File: src/rtl/uart_frame_pkg.sv
// Shared definitions for the UART RX frame parser: SOF default, error codes, FSM states.
// Latency: n/a (types and constants only).
// Backpressure: n/a.
package uart_frame_pkg;

  // Default start-of-frame marker
  localparam logic [7:0] SOF_BYTE_DEF = 8'hA5;

  // Drop causes reported on err_code
  localparam logic [1:0] ERR_NONE = 2'd0;
  localparam logic [1:0] ERR_LEN  = 2'd1;
  localparam logic [1:0] ERR_CSUM = 2'd2;
  localparam logic [1:0] ERR_TMO  = 2'd3;

  // Parser states
  typedef enum logic [2:0] {
    ST_HUNT    = 3'd0,
    ST_LEN     = 3'd1,
    ST_PAYLOAD = 3'd2,
    ST_CSUM    = 3'd3,
    ST_DONE    = 3'd4
  } state_e;

  // 8-bit saturating increment for the drop counter
  function automatic logic [7:0] sat_inc8(input logic [7:0] v);
    return (v == 8'hFF) ? v : v + 8'd1;
  endfunction

endpackage

File: src/rtl/uart_byte_fetch.sv
// Pops the RX FIFO one byte at a time and presents each byte with a one-cycle valid.
// Latency: byte_valid follows the rd_uart pulse by one cycle (R_data passed straight through).
// Backpressure: no pop while fetch_en is low, the FIFO is empty, or a pop is still in flight.
module uart_byte_fetch
  import uart_frame_pkg::*;
#(
  parameter int DATA_WIDTH = 8
) (
  input  logic                  UCLK,
  input  logic                  reset,
  input  logic                  fetch_en,
  input  logic                  rx_empty,
  input  logic [DATA_WIDTH-1:0] R_data,
  output logic                  rd_uart,
  output logic                  byte_valid,
  output logic [DATA_WIDTH-1:0] rx_byte
);

  logic pend_q;
  logic pend_d;

  // Issue a pop only when nothing is outstanding; gated by reset so the strobe is quiet in reset
  always_comb begin
    rd_uart = fetch_en && !pend_q && !rx_empty && !reset;
    pend_d  = rd_uart;
  end

  // Track the single outstanding pop; reset drops a byte that is still in flight
  always_ff @(posedge UCLK) begin
    if (reset) begin
      pend_q <= 1'b0;
    end else begin
      pend_q <= pend_d;
    end
  end

  assign byte_valid = pend_q;
  assign rx_byte    = R_data;

endmodule

File: src/rtl/uart_rx_frame_parser.sv
// Delineates SOF/LEN/payload/CSUM frames from the RX FIFO and holds checked packets for the host.
// Latency: pkt_valid rises the cycle after the checksum byte is accepted; pkt_err one cycle after the fault.
// Backpressure: while a packet is held (DONE) no bytes are popped until pkt_ack.
module uart_rx_frame_parser
  import uart_frame_pkg::*;
#(
  parameter int                    DATA_WIDTH     = 8,
  parameter int                    MAX_PAYLOAD    = 16,
  parameter logic [DATA_WIDTH-1:0] SOF_BYTE       = DATA_WIDTH'(SOF_BYTE_DEF),
  parameter int                    TIMEOUT_CYCLES = 50000,
  parameter int                    LEN_BITS       = $clog2(MAX_PAYLOAD + 1)
) (
  input  logic                  UCLK,
  input  logic                  reset,
  input  logic                  rx_empty,
  input  logic [DATA_WIDTH-1:0] R_data,
  output logic                  rd_uart,
  output logic                  pkt_valid,
  output logic [LEN_BITS-1:0]   pkt_len,
  input  logic [LEN_BITS-1:0]   pkt_rd_addr,
  output logic [DATA_WIDTH-1:0] pkt_rd_data,
  input  logic                  pkt_ack,
  output logic                  pkt_err,
  output logic [1:0]            err_code,
  output logic [7:0]            err_cnt
);

  localparam int AW = (MAX_PAYLOAD > 1) ? $clog2(MAX_PAYLOAD) : 1;
  localparam int TW = (TIMEOUT_CYCLES > 1) ? $clog2(TIMEOUT_CYCLES) : 1;
  localparam logic [TW-1:0] TMO_LAST = TW'(TIMEOUT_CYCLES - 1);

  // Byte stream from the FIFO
  logic                  fetch_en;
  logic                  byte_valid;
  logic [DATA_WIDTH-1:0] rx_byte;

  // Parser state
  state_e                state_q, state_d;
  logic [LEN_BITS-1:0]   len_q, len_d;
  logic [LEN_BITS-1:0]   idx_q, idx_d;
  logic [DATA_WIDTH-1:0] sum_q, sum_d;
  logic [TW-1:0]         tmo_q, tmo_d;
  logic                  pkt_valid_q, pkt_valid_d;
  logic [LEN_BITS-1:0]   pkt_len_q, pkt_len_d;
  logic                  pkt_err_q, pkt_err_d;
  logic [1:0]            err_code_q, err_code_d;
  logic [7:0]            err_cnt_q, err_cnt_d;

  // Payload buffer write port
  logic                  wr_en;
  logic [AW-1:0]         wr_addr;
  logic [DATA_WIDTH-1:0] buf_q [MAX_PAYLOAD];

  // Drop decision for this cycle
  logic                  drop;
  logic [1:0]            drop_code;
  logic                  timer_live;

  // A held packet stops popping; anything already in flight lands and is ignored in DONE
  assign fetch_en = (state_q != ST_DONE);

  uart_byte_fetch #(
    .DATA_WIDTH (DATA_WIDTH)
  ) u_fetch (
    .UCLK       (UCLK),
    .reset      (reset),
    .fetch_en   (fetch_en),
    .rx_empty   (rx_empty),
    .R_data     (R_data),
    .rd_uart    (rd_uart),
    .byte_valid (byte_valid),
    .rx_byte    (rx_byte)
  );

  // Next-state logic: frame walk, inter-byte timeout and drop bookkeeping
  always_comb begin
    state_d     = state_q;
    len_d       = len_q;
    idx_d       = idx_q;
    sum_d       = sum_q;
    pkt_valid_d = pkt_valid_q;
    pkt_len_d   = pkt_len_q;
    pkt_err_d   = 1'b0;
    err_code_d  = err_code_q;
    err_cnt_d   = err_cnt_q;
    wr_en       = 1'b0;
    wr_addr     = idx_q[AW-1:0];
    drop        = 1'b0;
    drop_code   = ERR_NONE;

    // The timer only runs inside a frame and restarts on every byte
    timer_live = (state_q == ST_LEN) || (state_q == ST_PAYLOAD) || (state_q == ST_CSUM);
    tmo_d      = timer_live ? tmo_q + 1'b1 : '0;
    if (byte_valid) begin
      tmo_d = '0;
    end

    case (state_q)
      ST_HUNT: begin
        if (byte_valid && rx_byte == SOF_BYTE) begin
          state_d = ST_LEN;
        end
      end
      ST_LEN: begin
        if (byte_valid) begin
          if (rx_byte == '0 || int'(rx_byte) > MAX_PAYLOAD) begin
            drop      = 1'b1;
            drop_code = ERR_LEN;
          end else begin
            len_d   = LEN_BITS'(rx_byte);
            sum_d   = rx_byte;
            idx_d   = '0;
            state_d = ST_PAYLOAD;
          end
        end
      end
      ST_PAYLOAD: begin
        if (byte_valid) begin
          wr_en = 1'b1;
          sum_d = sum_q + rx_byte;
          idx_d = idx_q + 1'b1;
          if (idx_d == len_q) begin
            state_d = ST_CSUM;
          end
        end
      end
      ST_CSUM: begin
        if (byte_valid) begin
          if (rx_byte == sum_q) begin
            state_d     = ST_DONE;
            pkt_valid_d = 1'b1;
            pkt_len_d   = len_q;
          end else begin
            drop      = 1'b1;
            drop_code = ERR_CSUM;
          end
        end
      end
      ST_DONE: begin
        if (pkt_ack) begin
          state_d     = ST_HUNT;
          pkt_valid_d = 1'b0;
        end
      end
      default: begin
        state_d = ST_HUNT;
      end
    endcase

    // A byte arriving on the expiry cycle keeps the frame alive
    if (timer_live && !byte_valid && tmo_q == TMO_LAST) begin
      drop      = 1'b1;
      drop_code = ERR_TMO;
    end

    if (drop) begin
      state_d    = ST_HUNT;
      pkt_err_d  = 1'b1;
      err_code_d = drop_code;
      err_cnt_d  = sat_inc8(err_cnt_q);
    end
  end

  // FSM and registered outputs
  always_ff @(posedge UCLK) begin
    if (reset) begin
      state_q     <= ST_HUNT;
      len_q       <= '0;
      idx_q       <= '0;
      sum_q       <= '0;
      tmo_q       <= '0;
      pkt_valid_q <= 1'b0;
      pkt_len_q   <= '0;
      pkt_err_q   <= 1'b0;
      err_code_q  <= ERR_NONE;
      err_cnt_q   <= '0;
    end else begin
      state_q     <= state_d;
      len_q       <= len_d;
      idx_q       <= idx_d;
      sum_q       <= sum_d;
      tmo_q       <= tmo_d;
      pkt_valid_q <= pkt_valid_d;
      pkt_len_q   <= pkt_len_d;
      pkt_err_q   <= pkt_err_d;
      err_code_q  <= err_code_d;
      err_cnt_q   <= err_cnt_d;
    end
  end

  // Payload buffer; contents are only meaningful while pkt_valid is high
  always_ff @(posedge UCLK) begin
    if (wr_en) begin
      buf_q[wr_addr] <= rx_byte;
    end
  end

  assign pkt_rd_data = (int'(pkt_rd_addr) < MAX_PAYLOAD) ? buf_q[pkt_rd_addr[AW-1:0]] : '0;
  assign pkt_valid   = pkt_valid_q;
  assign pkt_len     = pkt_len_q;
  assign pkt_err     = pkt_err_q;
  assign err_code    = err_code_q;
  assign err_cnt     = err_cnt_q;

endmodule

File: config.mk
export PLATFORM = asap7
export DESIGN_NAME = uart_rx_frame_parser
export DESIGN_NICKNAME = d
export VERILOG_FILES = /design/src/rtl/uart_frame_pkg.sv /design/src/rtl/uart_byte_fetch.sv /design/src/rtl/uart_rx_frame_parser.sv
export SDC_FILE = /design/constraint.sdc
export NUM_CORES = 1
export LEC_CHECK = 0
export BUFFER_PORTS_ARGS = -buffer_cell BUFx2_ASAP7_75t_R
export CORE_ASPECT_RATIO = 0.6
export CORE_MARGIN = 1
export CORE_UTILIZATION = 40
export CORNER = TC
export CTS_CLUSTER_DIAMETER = 8
export DETAILED_ROUTE_END_ITERATION = 8
export PLACE_DENSITY = 0.61
export SLEW_MARGIN = 20
export SYNTH_ARGS = -nofsm -noshare
export SYNTH_HDL_FRONTEND = slang
export SYNTH_SLANG_ARGS = --single-unit
File: constraint.sdc
# times in ps, capacitances in fF
create_clock -name UCLK -period 600 [get_ports UCLK]
set_clock_uncertainty 20 [all_clocks]
set_input_delay 120 -clock UCLK [delete_from_list [all_inputs] [get_ports UCLK]]
set_output_delay 120 -clock UCLK [all_outputs]
set_load 2 [all_outputs]
==> results.sh, run 1 <==
export IMPL_status="completed"
export IMPL_p_per_area_nw_per_um2=6400
export IMPL_synth_top_area_frac=0.382
export IMPL_crit_arrival_ps=391
export IMPL_synth_seq_cells=183
export IMPL_ys_seq_area_frac=0.382
export IMPL_clk_pin_slew_worst_paths_ps=14
export IMPL_synthTopCellsByArea="DFFHQNx1, NAND2x1, AO21x1"
export IMPL_crit_path_end_kind="primary output"
export IMPL_grt_setup_unrepaired="no"
export IMPL_hold_viol_final=0
export IMPL_initial_utilization=0.405
export IMPL_async_reset_ff_frac=0
export IMPL_drtIter0Drc=186
export IMPL_pwr_share_seq=0.420
export IMPL_firstDrtPassIters=4
export IMPL_p_leak_uw=0.141
export IMPL_setup_ws_ps=68.9
export IMPL_slew_headroom=0.465
export IMPL_clkSinkCount=183
export IMPL_ir_drop_v=0.00295
export IMPL_internal_power_uw=697
export IMPL_ant_nets=0
export IMPL_finalCriticalPeriod_ps=531
export IMPL_cts_resized=0
export IMPL_critical_path_class="in2out"
export IMPL_grt_max_degree=41
export IMPL_p_comb_frac=0.136
export IMPL_dp_slack_ps=73.6
export IMPL_worst_pin_slew_ps=171
export IMPL_place_congestion=0.560
export IMPL_grt_pass1_wl_mm=4.42
export IMPL_cts_root_buf="BUFx8"
export IMPL_cts_htree_levels=4
export IMPL_max_cap_violations=0
export IMPL_swShare=0.265
export IMPL_postCtsSetupBuffers=0
export IMPL_drv_slew=0
export IMPL_num_rows=53
export IMPL_post_route_period_util=0.885
export IMPL_clockBufferDepth=2
export IMPL_diodes=0
export IMPL_hpwl_mm=1.94
export IMPL_syn_avg_cell_area_sq_um=0.125
export IMPL_synthTopCellsByCount="DFFHQNx1, NAND2x1, AO21x1"
export IMPL_final_nets=1119
export IMPL_synth_distinct_cells=40
export IMPL_hold_class="reg2reg"
export IMPL_chipHeight_microns=16.5
export IMPL_fmax_ghz=1.88
export IMPL_synth_fp_nets=1137
export IMPL_drc_errors=0
export IMPL_start_kind="input port"
export IMPL_final_setup_viol_count=0
export IMPL_syn_to_final_growth_pct=6.27
export IMPL_pwr_share_clk=0.444
export IMPL_yosysTopAreaCell="DFFHQNx1"
export IMPL_clk_latency_ps=82
export IMPL_ctsHoldBuffers=0
export IMPL_setup_tns_ps=0
export IMPL_cp_required_ps=460
export IMPL_ys_warn_count=1
export IMPL_ioPinCount=43
export IMPL_synth_most_common_cell="DFFHQNx1"
export IMPL_coreArea_sq_um=345
export IMPL_synth_flop_cell="DFFHQNx1"
export IMPL_wire_per_inst_microns=2.41
export IMPL_synth_cells=1118
export IMPL_grt_use_total=0.0832
export IMPL_cts_buffers=17
export IMPL_crit_fanout=24
export IMPL_drive_above_1_share=0.303
export IMPL_p_sw_uw=252
export IMPL_mappedNetlistArea_sq_um=140
export IMPL_via_per_inst=7.84
export IMPL_die_area_sq_um=430
export IMPL_die_w_microns=26.1
export IMPL_io_buffers=42
export IMPL_grt_pass1_vias=8190
export IMPL_cts_tree="done"
export IMPL_grt_remaining_overflow=0
export IMPL_routed_wl_mm=2.93
export IMPL_vias=9553
export IMPL_nFillCells=1692
[worst max-delay path: stages]
cell and delay [ps]:
BUFx2 15, INVx1 63, OA211x2 73, OR3x1 29, OA211x2 39, INVx1 12, AOI21x1 11, BUFx2 25
[layout by cell type, fill, tap and decap left out, drive strengths merged, types with 5 or more instances in the layout]
master,instances
NAND2,136
INV,112
AND4,8
OA211,66
OR2,11
MAJ,5
XNOR2,16
AND3,35
AOI21,20
OAI21,14
NOR2,76
OR4,19
OA21,88
AOI211,5
AO21,106
XOR2,13
AND2,44
OR3,51
DFFHQN,183
BUF,73
[through the flow]
stage           util  instances  power, uW  hold WS [ps]  instance area (sq um)
6_report       0.430       1218        948          44.7                    148
5_1_grt        0.430       1218        970          45.6                    148
4_1_cts        0.430       1218        952          44.4                    148
3_5_place_dp   0.406       1187        537          44.7                    140
3_3_place_gp   0.406       1187        537          44.1                    140
2_1_floorplan      -       1118        522          42.9                    140
[final cells by class]
cell class | count | area (sq um) | area share
Tap cell | 106 | 3.09 | 0.0208
Timing Repair Buffer | 52 | 4.13 | 0.0278
Clock buffer | 21 | 6.69 | 0.0451
Clock inverter | 10 | 1.81 | 0.0122
Sequential cell | 183 | 53.4 | 0.360
Multi-Input combinational cell | 741 | 74.6 | 0.503
Inverter | 105 | 4.61 | 0.0311
[layer usage]
layer	track usage	wire length, microns
M2	0.225	1420
M3	0.137	1180
M4	0.0264	247
M5	0.0221	83
M6	0	0
M7	0	0
[sequential cells by signal, indices dropped and copies added, names as in the netlist]
name                flops
buf_q                 128
tmo_q                  16
err_cnt                 8
sum_q                   8
idx_q                   5
len_q                   5
pkt_len                 5
state_q                 3
err_code                2
pkt_err                 1
pkt_valid               1
u_fetch.byte_valid      1
[power groups by stage]
stage	Combinational (uW)	Clock (uW)	Sequential, uW
after floorplan	118	0	405
after global placement	128	0	409
after detailed placement	128	0	409
after CTS	129	425	398
after global routing	135	437	398
final	129	422	398
[final timing paths]
kind	startpoint	endpoint	slack [ps]	depth (start not counted)
worst max-delay path	pkt_rd_addr[1]	pkt_rd_data[3]	69	8
worst min-delay path	pkt_valid	pkt_valid	45	3
worst max register to register	u_fetch.byte_valid	buf_q[12][2]	139	6
worst min register to register	pkt_valid	pkt_valid	45	3
[logic make-up after synthesis]
family / Yosys count / synth area share
AO/OA/AOI/OAI: 317 / 0.243
adder cells (fa/ha/maj): 7 / 0.00763
XOR/XNOR: 29 / 0.0335
flip-flops: 183 / 0.382
buffers and inverters: 194 / 0.0830
AND/OR/NAND/NOR: 388 / 0.251
Note: power is estimated with default switching activity, not from simulation.
==> run 2, diff against run 1 <==
--- a/config.mk
+++ b/config.mk
@@ -8,11 +8,12 @@
 export BUFFER_PORTS_ARGS = -buffer_cell BUFx2_ASAP7_75t_R
 export CORE_ASPECT_RATIO = 0.6
 export CORE_MARGIN = 1
-export CORE_UTILIZATION = 40
+export CORE_UTILIZATION = 45
 export CORNER = TC
 export CTS_CLUSTER_DIAMETER = 8
 export DETAILED_ROUTE_END_ITERATION = 8
-export PLACE_DENSITY = 0.61
+export GPL_ROUTABILITY_DRIVEN = 0
+export PLACE_DENSITY = 0.66
 export SLEW_MARGIN = 20
 export SYNTH_ARGS = -nofsm -noshare
 export SYNTH_HDL_FRONTEND = slang
==> run 2 against run 1 <==
  * Power decreased by 4.1%
  * Critical path depth increased by 1
  * Clock power fell by 9.2%
  * Worst hold slack improved by 0.34 ps
  * Sequential power hardly changed
  * Cell count shrank 0.41%
  * Register-to-register slack gained 4 ps
  * Sequential share of layout area grew 0.23 points
  * Core utilization increased by 5.1 points
  * Count of clock-buffer cells in the layout decreased by 1
  * Highest routed layer unchanged
==> results.sh, run 2 (same netlist as run 1, synthesis figures left out) <==
export IMPL_die_w_microns=24.7
export IMPL_diodes=0
export IMPL_crit_fanout=37
export IMPL_placed_cells=1181
export IMPL_wl_m2_mm=1.42
export IMPL_crit_arrival_ps=393
export IMPL_cts_htree_levels=4
export IMPL_cts_root_buf="BUFx8"
export IMPL_clockBufferDepth=2
export IMPL_wl_m4_microns=252
export IMPL_ir_drop_v=0.00236
export IMPL_final_nets=1119
export IMPL_drive_above_1_share=0.304
export IMPL_clk_latency_ps=79
export IMPL_pwr_share_seq=0.437
export IMPL_grt_use_total=0.0923
export IMPL_crit_path_frequent_cell="OA21x2"
export IMPL_postCtsSetupBuffers=0
export IMPL_finalCriticalPeriod_ps=533
export IMPL_fmax_ghz=1.88
export IMPL_coreArea_sq_um=306
export IMPL_worst_pin_slew_ps=176
export IMPL_start_kind="input port"
export IMPL_ioPinCount=43
export IMPL_cts_resized=0
export IMPL_cts_buffers=17
export IMPL_layoutNonFillerInstCount=1213
export IMPL_grt_remaining_overflow=0
export IMPL_route_m3_wl_mm=1.18
export IMPL_cpMaxStageDelayCell="BUFx6f"
export IMPL_wire_per_inst_microns=2.40
export IMPL_io_buffers=42
export IMPL_clk_pin_slew_worst_paths_ps=14
export IMPL_die_area_sq_um=387
export IMPL_p_leak_uw=0.139
export IMPL_largest_register_ffs=128
export IMPL_internal_power_uw=663
export IMPL_max_cap_violations=0
export IMPL_p_per_area_nw_per_um2=6180
export IMPL_p_sw_uw=247
export IMPL_whs_ps=45.1
export IMPL_vias=9491
export IMPL_setup_tns_ps=0
export IMPL_syn_to_final_growth_pct=5.59
export IMPL_swShare=0.272
export IMPL_critical_path_class="in2out"
export IMPL_firstDrtPassIters=5
export IMPL_cp_cell_sequence="BUFx3 -> BUFx6f -> AND2x2 -> AO21x1 -> OA21x2 -> OA21x2 -> OR3x1 -> AOI21x1 -> BUFx2"
export IMPL_hold_viol_final=0
export IMPL_crit_path_end_kind="primary output"
export IMPL_grt_pass1_wl_mm=4.48
export IMPL_final_cell_mix="DFFHQNx1, NAND2x1, AO21x1"
export IMPL_hold_class="reg2reg"
export IMPL_status="completed"
export IMPL_drc_errors=0
export IMPL_hpwl_mm=1.99
export IMPL_p_comb_frac=0.142
export IMPL_grt_max_degree=41
export IMPL_ant_nets=0
export IMPL_pwr_share_clk=0.421
export IMPL_cp_required_ps=460
export IMPL_routed_wl_mm=2.91
export IMPL_num_rows=50
export IMPL_clkSinkCount=183
export IMPL_drv_slew=0
export IMPL_cp_top_family="buffers and inverters"
export IMPL_final_common_cell="DFFHQNx1"
export IMPL_initial_utilization=0.456
export IMPL_reg_top3="buf_q (128), tmo_q (16)"
export IMPL_cp_slowest_stage_delay_ps=40
export IMPL_final_setup_viol_count=0
export IMPL_cts_tree="done"
export IMPL_via_per_inst=7.82
export IMPL_top_register="buf_q"
export IMPL_chipHeight_microns=15.6
export IMPL_post_route_period_util=0.888
export IMPL_cp_num_buf_inv=3
export IMPL_drtIter0Drc=207
export IMPL_slew_headroom=0.450
export IMPL_grt_setup_unrepaired="no"
export IMPL_ctsHoldBuffers=0
export IMPL_grt_pass1_vias=8179
==> run 2: tightest hold or removal path: stages (launching register included) <==
cell      delay, ps
DFFHQNx1         48
INVx1            12
OAI21x1           9
AOI21x1           8
==> run 2: metrics by stage <==
| step | util | total power (uW) | instance area (sq um) | setup slack (ps) |
|---|---|---|---|---|
| after CTS | 0.481 | 913 | 147 | 77.8 |
| after detailed placement | 0.456 | 537 | 140 | 80.6 |
| after global routing | 0.481 | 931 | 147 | 69.6 |
| after floorplan | - | 522 | 140 | 118 |
| after global placement | 0.456 | 537 | 140 | 81.8 |
| final | 0.481 | 910 | 147 | 67.1 |
==> run 2: area by class of cell <==
type / count / area, sq um
clock buffer: 20 / 5.83
clock inverter: 12 / 1.90
fill: 1514 / 159
inverter: 105 / 4.61
multi-input combinational: 741 / 74.6
sequential: 183 / 53.4
tap: 100 / 2.92
timing repair buffer: 52 / 4.13
==> run 2: path summary, 6_finish.rpt <==
check / startpoint / endpoint / slack, ps / depth (start not counted)
worst max-delay path: pkt_rd_addr[0] / pkt_rd_data[1] / 67 / 9
worst max register to register: u_fetch.byte_valid / buf_q[12][7] / 142 / 6
worst min-delay path: pkt_valid / pkt_valid / 45 / 3
worst min register to register: pkt_valid / pkt_valid / 45 / 3
==> run 2: power groups by stage <==
| stage | combinational, uW | clock (uW) | sequential, uW |
|---|---|---|---|
| floorplan | 118 | 0 | 405 |
| global placement | 128 | 0 | 409 |
| detailed placement | 128 | 0 | 409 |
| CTS | 129 | 386 | 398 |
| global route | 135 | 397 | 398 |
| finish | 129 | 383 | 398 |
==> run 2: metal layers <==
| layer | part of all wire | up-vias | GRT usage |
|---|---|---|---|
| M2 | 0.49 | 5210 | 0.265 |
| M5 | 0.020 | 0 | 0.0178 |
| M3 | 0.41 | 516 | 0.150 |
| M7 | 0 | - | 0 |
| M6 | 0 | 0 | 0 |
| M4 | 0.087 | 57 | 0.0210 |
| M1 | - | 3708 | - |
==> run 3, diff against run 2 <==
--- a/config.mk
+++ b/config.mk
@@ -5,6 +5,7 @@
 export SDC_FILE = /design/constraint.sdc
 export NUM_CORES = 1
 export LEC_CHECK = 0
+export ABC_AREA = 1
 export BUFFER_PORTS_ARGS = -buffer_cell BUFx2_ASAP7_75t_R
 export CORE_ASPECT_RATIO = 0.6
 export CORE_MARGIN = 1
==> run 3 against run 2 <==
  * Synthesized cell count shrank 3.7%
  * Setup slack gained 39 ps
  * Critical path depth is the same
  * Clock power grew 7.6%
  * Power grew 2.7%
  * First-iteration DRC count grew 19%
  * Flip-flop and latch count is the same
  * Die area shrank 1.2%
  * Synthesized area shrank 1.3%
  * Register-to-register slack gained 64 ps
  * Combinational power is essentially flat
  * Largest cell class unchanged
==> results.sh, run 3 <==
export IMPL_post_route_period_util=0.823
export IMPL_setup_tns_ps=0
export IMPL_crit_path_frequent_cell="AO21x1"
export IMPL_chipHeight_microns=15.5
export IMPL_yosysTopAreaCell="DFFHQNx1"
export IMPL_drv_slew=0
export IMPL_final_common_cell="AO21x1"
export IMPL_crit_fanout=19
export IMPL_synth_seq_cells=183
export IMPL_ir_drop_v=0.00274
export IMPL_die_area_sq_um=382
export IMPL_ant_nets=0
export IMPL_synth_fp_nets=1096
export IMPL_coreArea_sq_um=298
export IMPL_final_nets=1094
export IMPL_ioPinCount=43
export IMPL_placed_cells=1154
export IMPL_final_setup_viol_count=0
export IMPL_status="completed"
export IMPL_synthTopCellsByArea="DFFHQNx1, AO21x1, OA21x2"
export IMPL_layoutNonFillerInstCount=1186
export IMPL_crit_arrival_ps=354
export IMPL_async_reset_ff_frac=0
export IMPL_via_per_inst=7.73
export IMPL_setup_ws_ps=106
export IMPL_cp_cell_sequence="BUFx2 -> INVx1 -> BUFx6f -> AO21x1 -> AO21x1 -> AO21x1 -> AO21x1 -> AOI21x1 -> BUFx2"
export IMPL_critical_path_class="in2out"
export IMPL_synth_most_common_cell="AO21x1"
export IMPL_top_usage_layer="M2"
export IMPL_grt_pass1_vias=7851
export IMPL_syn_avg_cell_area_sq_um=0.128
export IMPL_cts_tree="done"
export IMPL_cts_buffers=17
export IMPL_final_cell_mix="AO21x1, DFFHQNx1, NAND2x1"
export IMPL_nFillCells=1498
export IMPL_grt_remaining_overflow=0
export IMPL_synth_distinct_cells=38
export IMPL_max_cap_violations=0
export IMPL_initial_utilization=0.462
export IMPL_clkSinkCount=183
export IMPL_drive_above_1_share=0.291
export IMPL_grt_pass1_wl_mm=4.33
export IMPL_synthTopCellsByCount="AO21x1, DFFHQNx1, NAND2x1"
export IMPL_slew_headroom=0.513
export IMPL_grt_setup_unrepaired="no"
export IMPL_mappedNetlistArea_sq_um=138
export IMPL_vias=9165
export IMPL_finalCriticalPeriod_ps=494
export IMPL_grt_use_total=0.0901
export IMPL_synth_flop_cell="DFFHQNx1"
export IMPL_cts_root_buf="BUFx8"
export IMPL_clk_latency_ps=81
export IMPL_cts_htree_levels=4
export IMPL_ys_warn_count=1
export IMPL_crit_path_end_kind="primary output"
export IMPL_die_w_microns=24.6
export IMPL_cp_slowest_stage_delay_ps=44
export IMPL_hpwl_mm=1.86
export IMPL_p_per_area_nw_per_um2=6330
export IMPL_cp_top_family="buffers and inverters"
export IMPL_io_buffers=42
export IMPL_grtUsagem3=0.136
export IMPL_firstDrtPassIters=4
export IMPL_clockBufferDepth=2
export IMPL_m4_usage=0.0297
export IMPL_reg_top3="buf_q (128), tmo_q (16)"
export IMPL_wire_per_inst_microns=2.37
export IMPL_hold_class="reg2reg"
export IMPL_hold_viol_final=0
export IMPL_cp_required_ps=460
export IMPL_cp_num_buf_inv=4
export IMPL_cts_resized=0
export IMPL_synth_cells=1077
export IMPL_largest_register_ffs=128
export IMPL_use_m2=0.259
export IMPL_top_register="buf_q"
export IMPL_synth_top_area_frac=0.388
export IMPL_drc_errors=0
export IMPL_postCtsSetupBuffers=0
export IMPL_worst_pin_slew_ps=156
export IMPL_ctsHoldBuffers=0
export IMPL_diodes=0
export IMPL_syn_to_final_growth_pct=7.21
export IMPL_p_leak_uw=0.142
export IMPL_ys_seq_area_frac=0.388
export IMPL_fmax_ghz=2.03
export IMPL_cpMaxStageDelayCell="BUFx6f"
export IMPL_grt_max_degree=65
export IMPL_clk_pin_slew_worst_paths_ps=15
export IMPL_dp_slack_ps=108
export IMPL_drtIter0Drc=247
export IMPL_start_kind="input port"
export IMPL_routed_wl_mm=2.81
export IMPL_num_rows=49
==> run 3: layout make-up <==
cell class | instances | area (sq um) | area share
clock buffer | 18 | 5.74 | 0.0389
inverter | 70 | 3.16 | 0.0214
tap | 98 | 2.86 | 0.0194
sequential | 183 | 53.4 | 0.362
timing repair buffer | 47 | 3.67 | 0.0249
multi-input combinational | 756 | 75.1 | 0.509
clock inverter | 14 | 3.67 | 0.0249
==> run 3: worst paths after layout <==
kind / start / to / slack, ps / depth (start not counted)
worst min register to register: len_q[1] / pkt_len[1] / 41 / 1
worst min-delay path: len_q[1] / pkt_len[1] / 41 / 1
worst max register to register: u_fetch.byte_valid / buf_q[15][4] / 206 / 5
worst max-delay path: pkt_rd_addr[1] / pkt_rd_data[2] / 106 / 9
==> run 3: power breakdown <==
group / switching (uW) / internal [uW]
Combinational: 73.8 / 55.2
Clock: 185 / 227
Sequential: 10.3 / 383
Total: 270 / 665
==> run 3: logic make-up (layout without fill, tap and decap cells) <==
kind of cell               after synthesis  in the layout  synth area share
buffers and inverters                  138            149            0.0667
and+or+nand+nor                        331            331             0.228
DFF                                    183            183             0.388
AOI/OAI and AO/OA                      399            399             0.286
adders and majority gates                4              4           0.00487
xor gates and xnor gates                22             22            0.0259
==> run 3: stage by stage <==
step	utilization	hold slack (ps)	total power, uW	instance area [sq um]
2_1_floorplan	-	37.0	521	138
3_3_place_gp	0.464	42.2	534	138
3_5_place_dp	0.464	41.9	534	138
4_1_cts	0.495	40.8	939	148
5_1_grt	0.495	39.2	957	148
6_report	0.495	41.5	935	148
==> run 3: layer usage <==
metal / wire (microns) / part of all wire / up-vias
M6: 0 / 0 / 0
M1: - / - / 3563
M3: 1070 / 0.38 / 494
M7: 0 / 0 / -
M5: 63 / 0.022 / 0
M2: 1400 / 0.50 / 5044
M4: 281 / 0.10 / 64
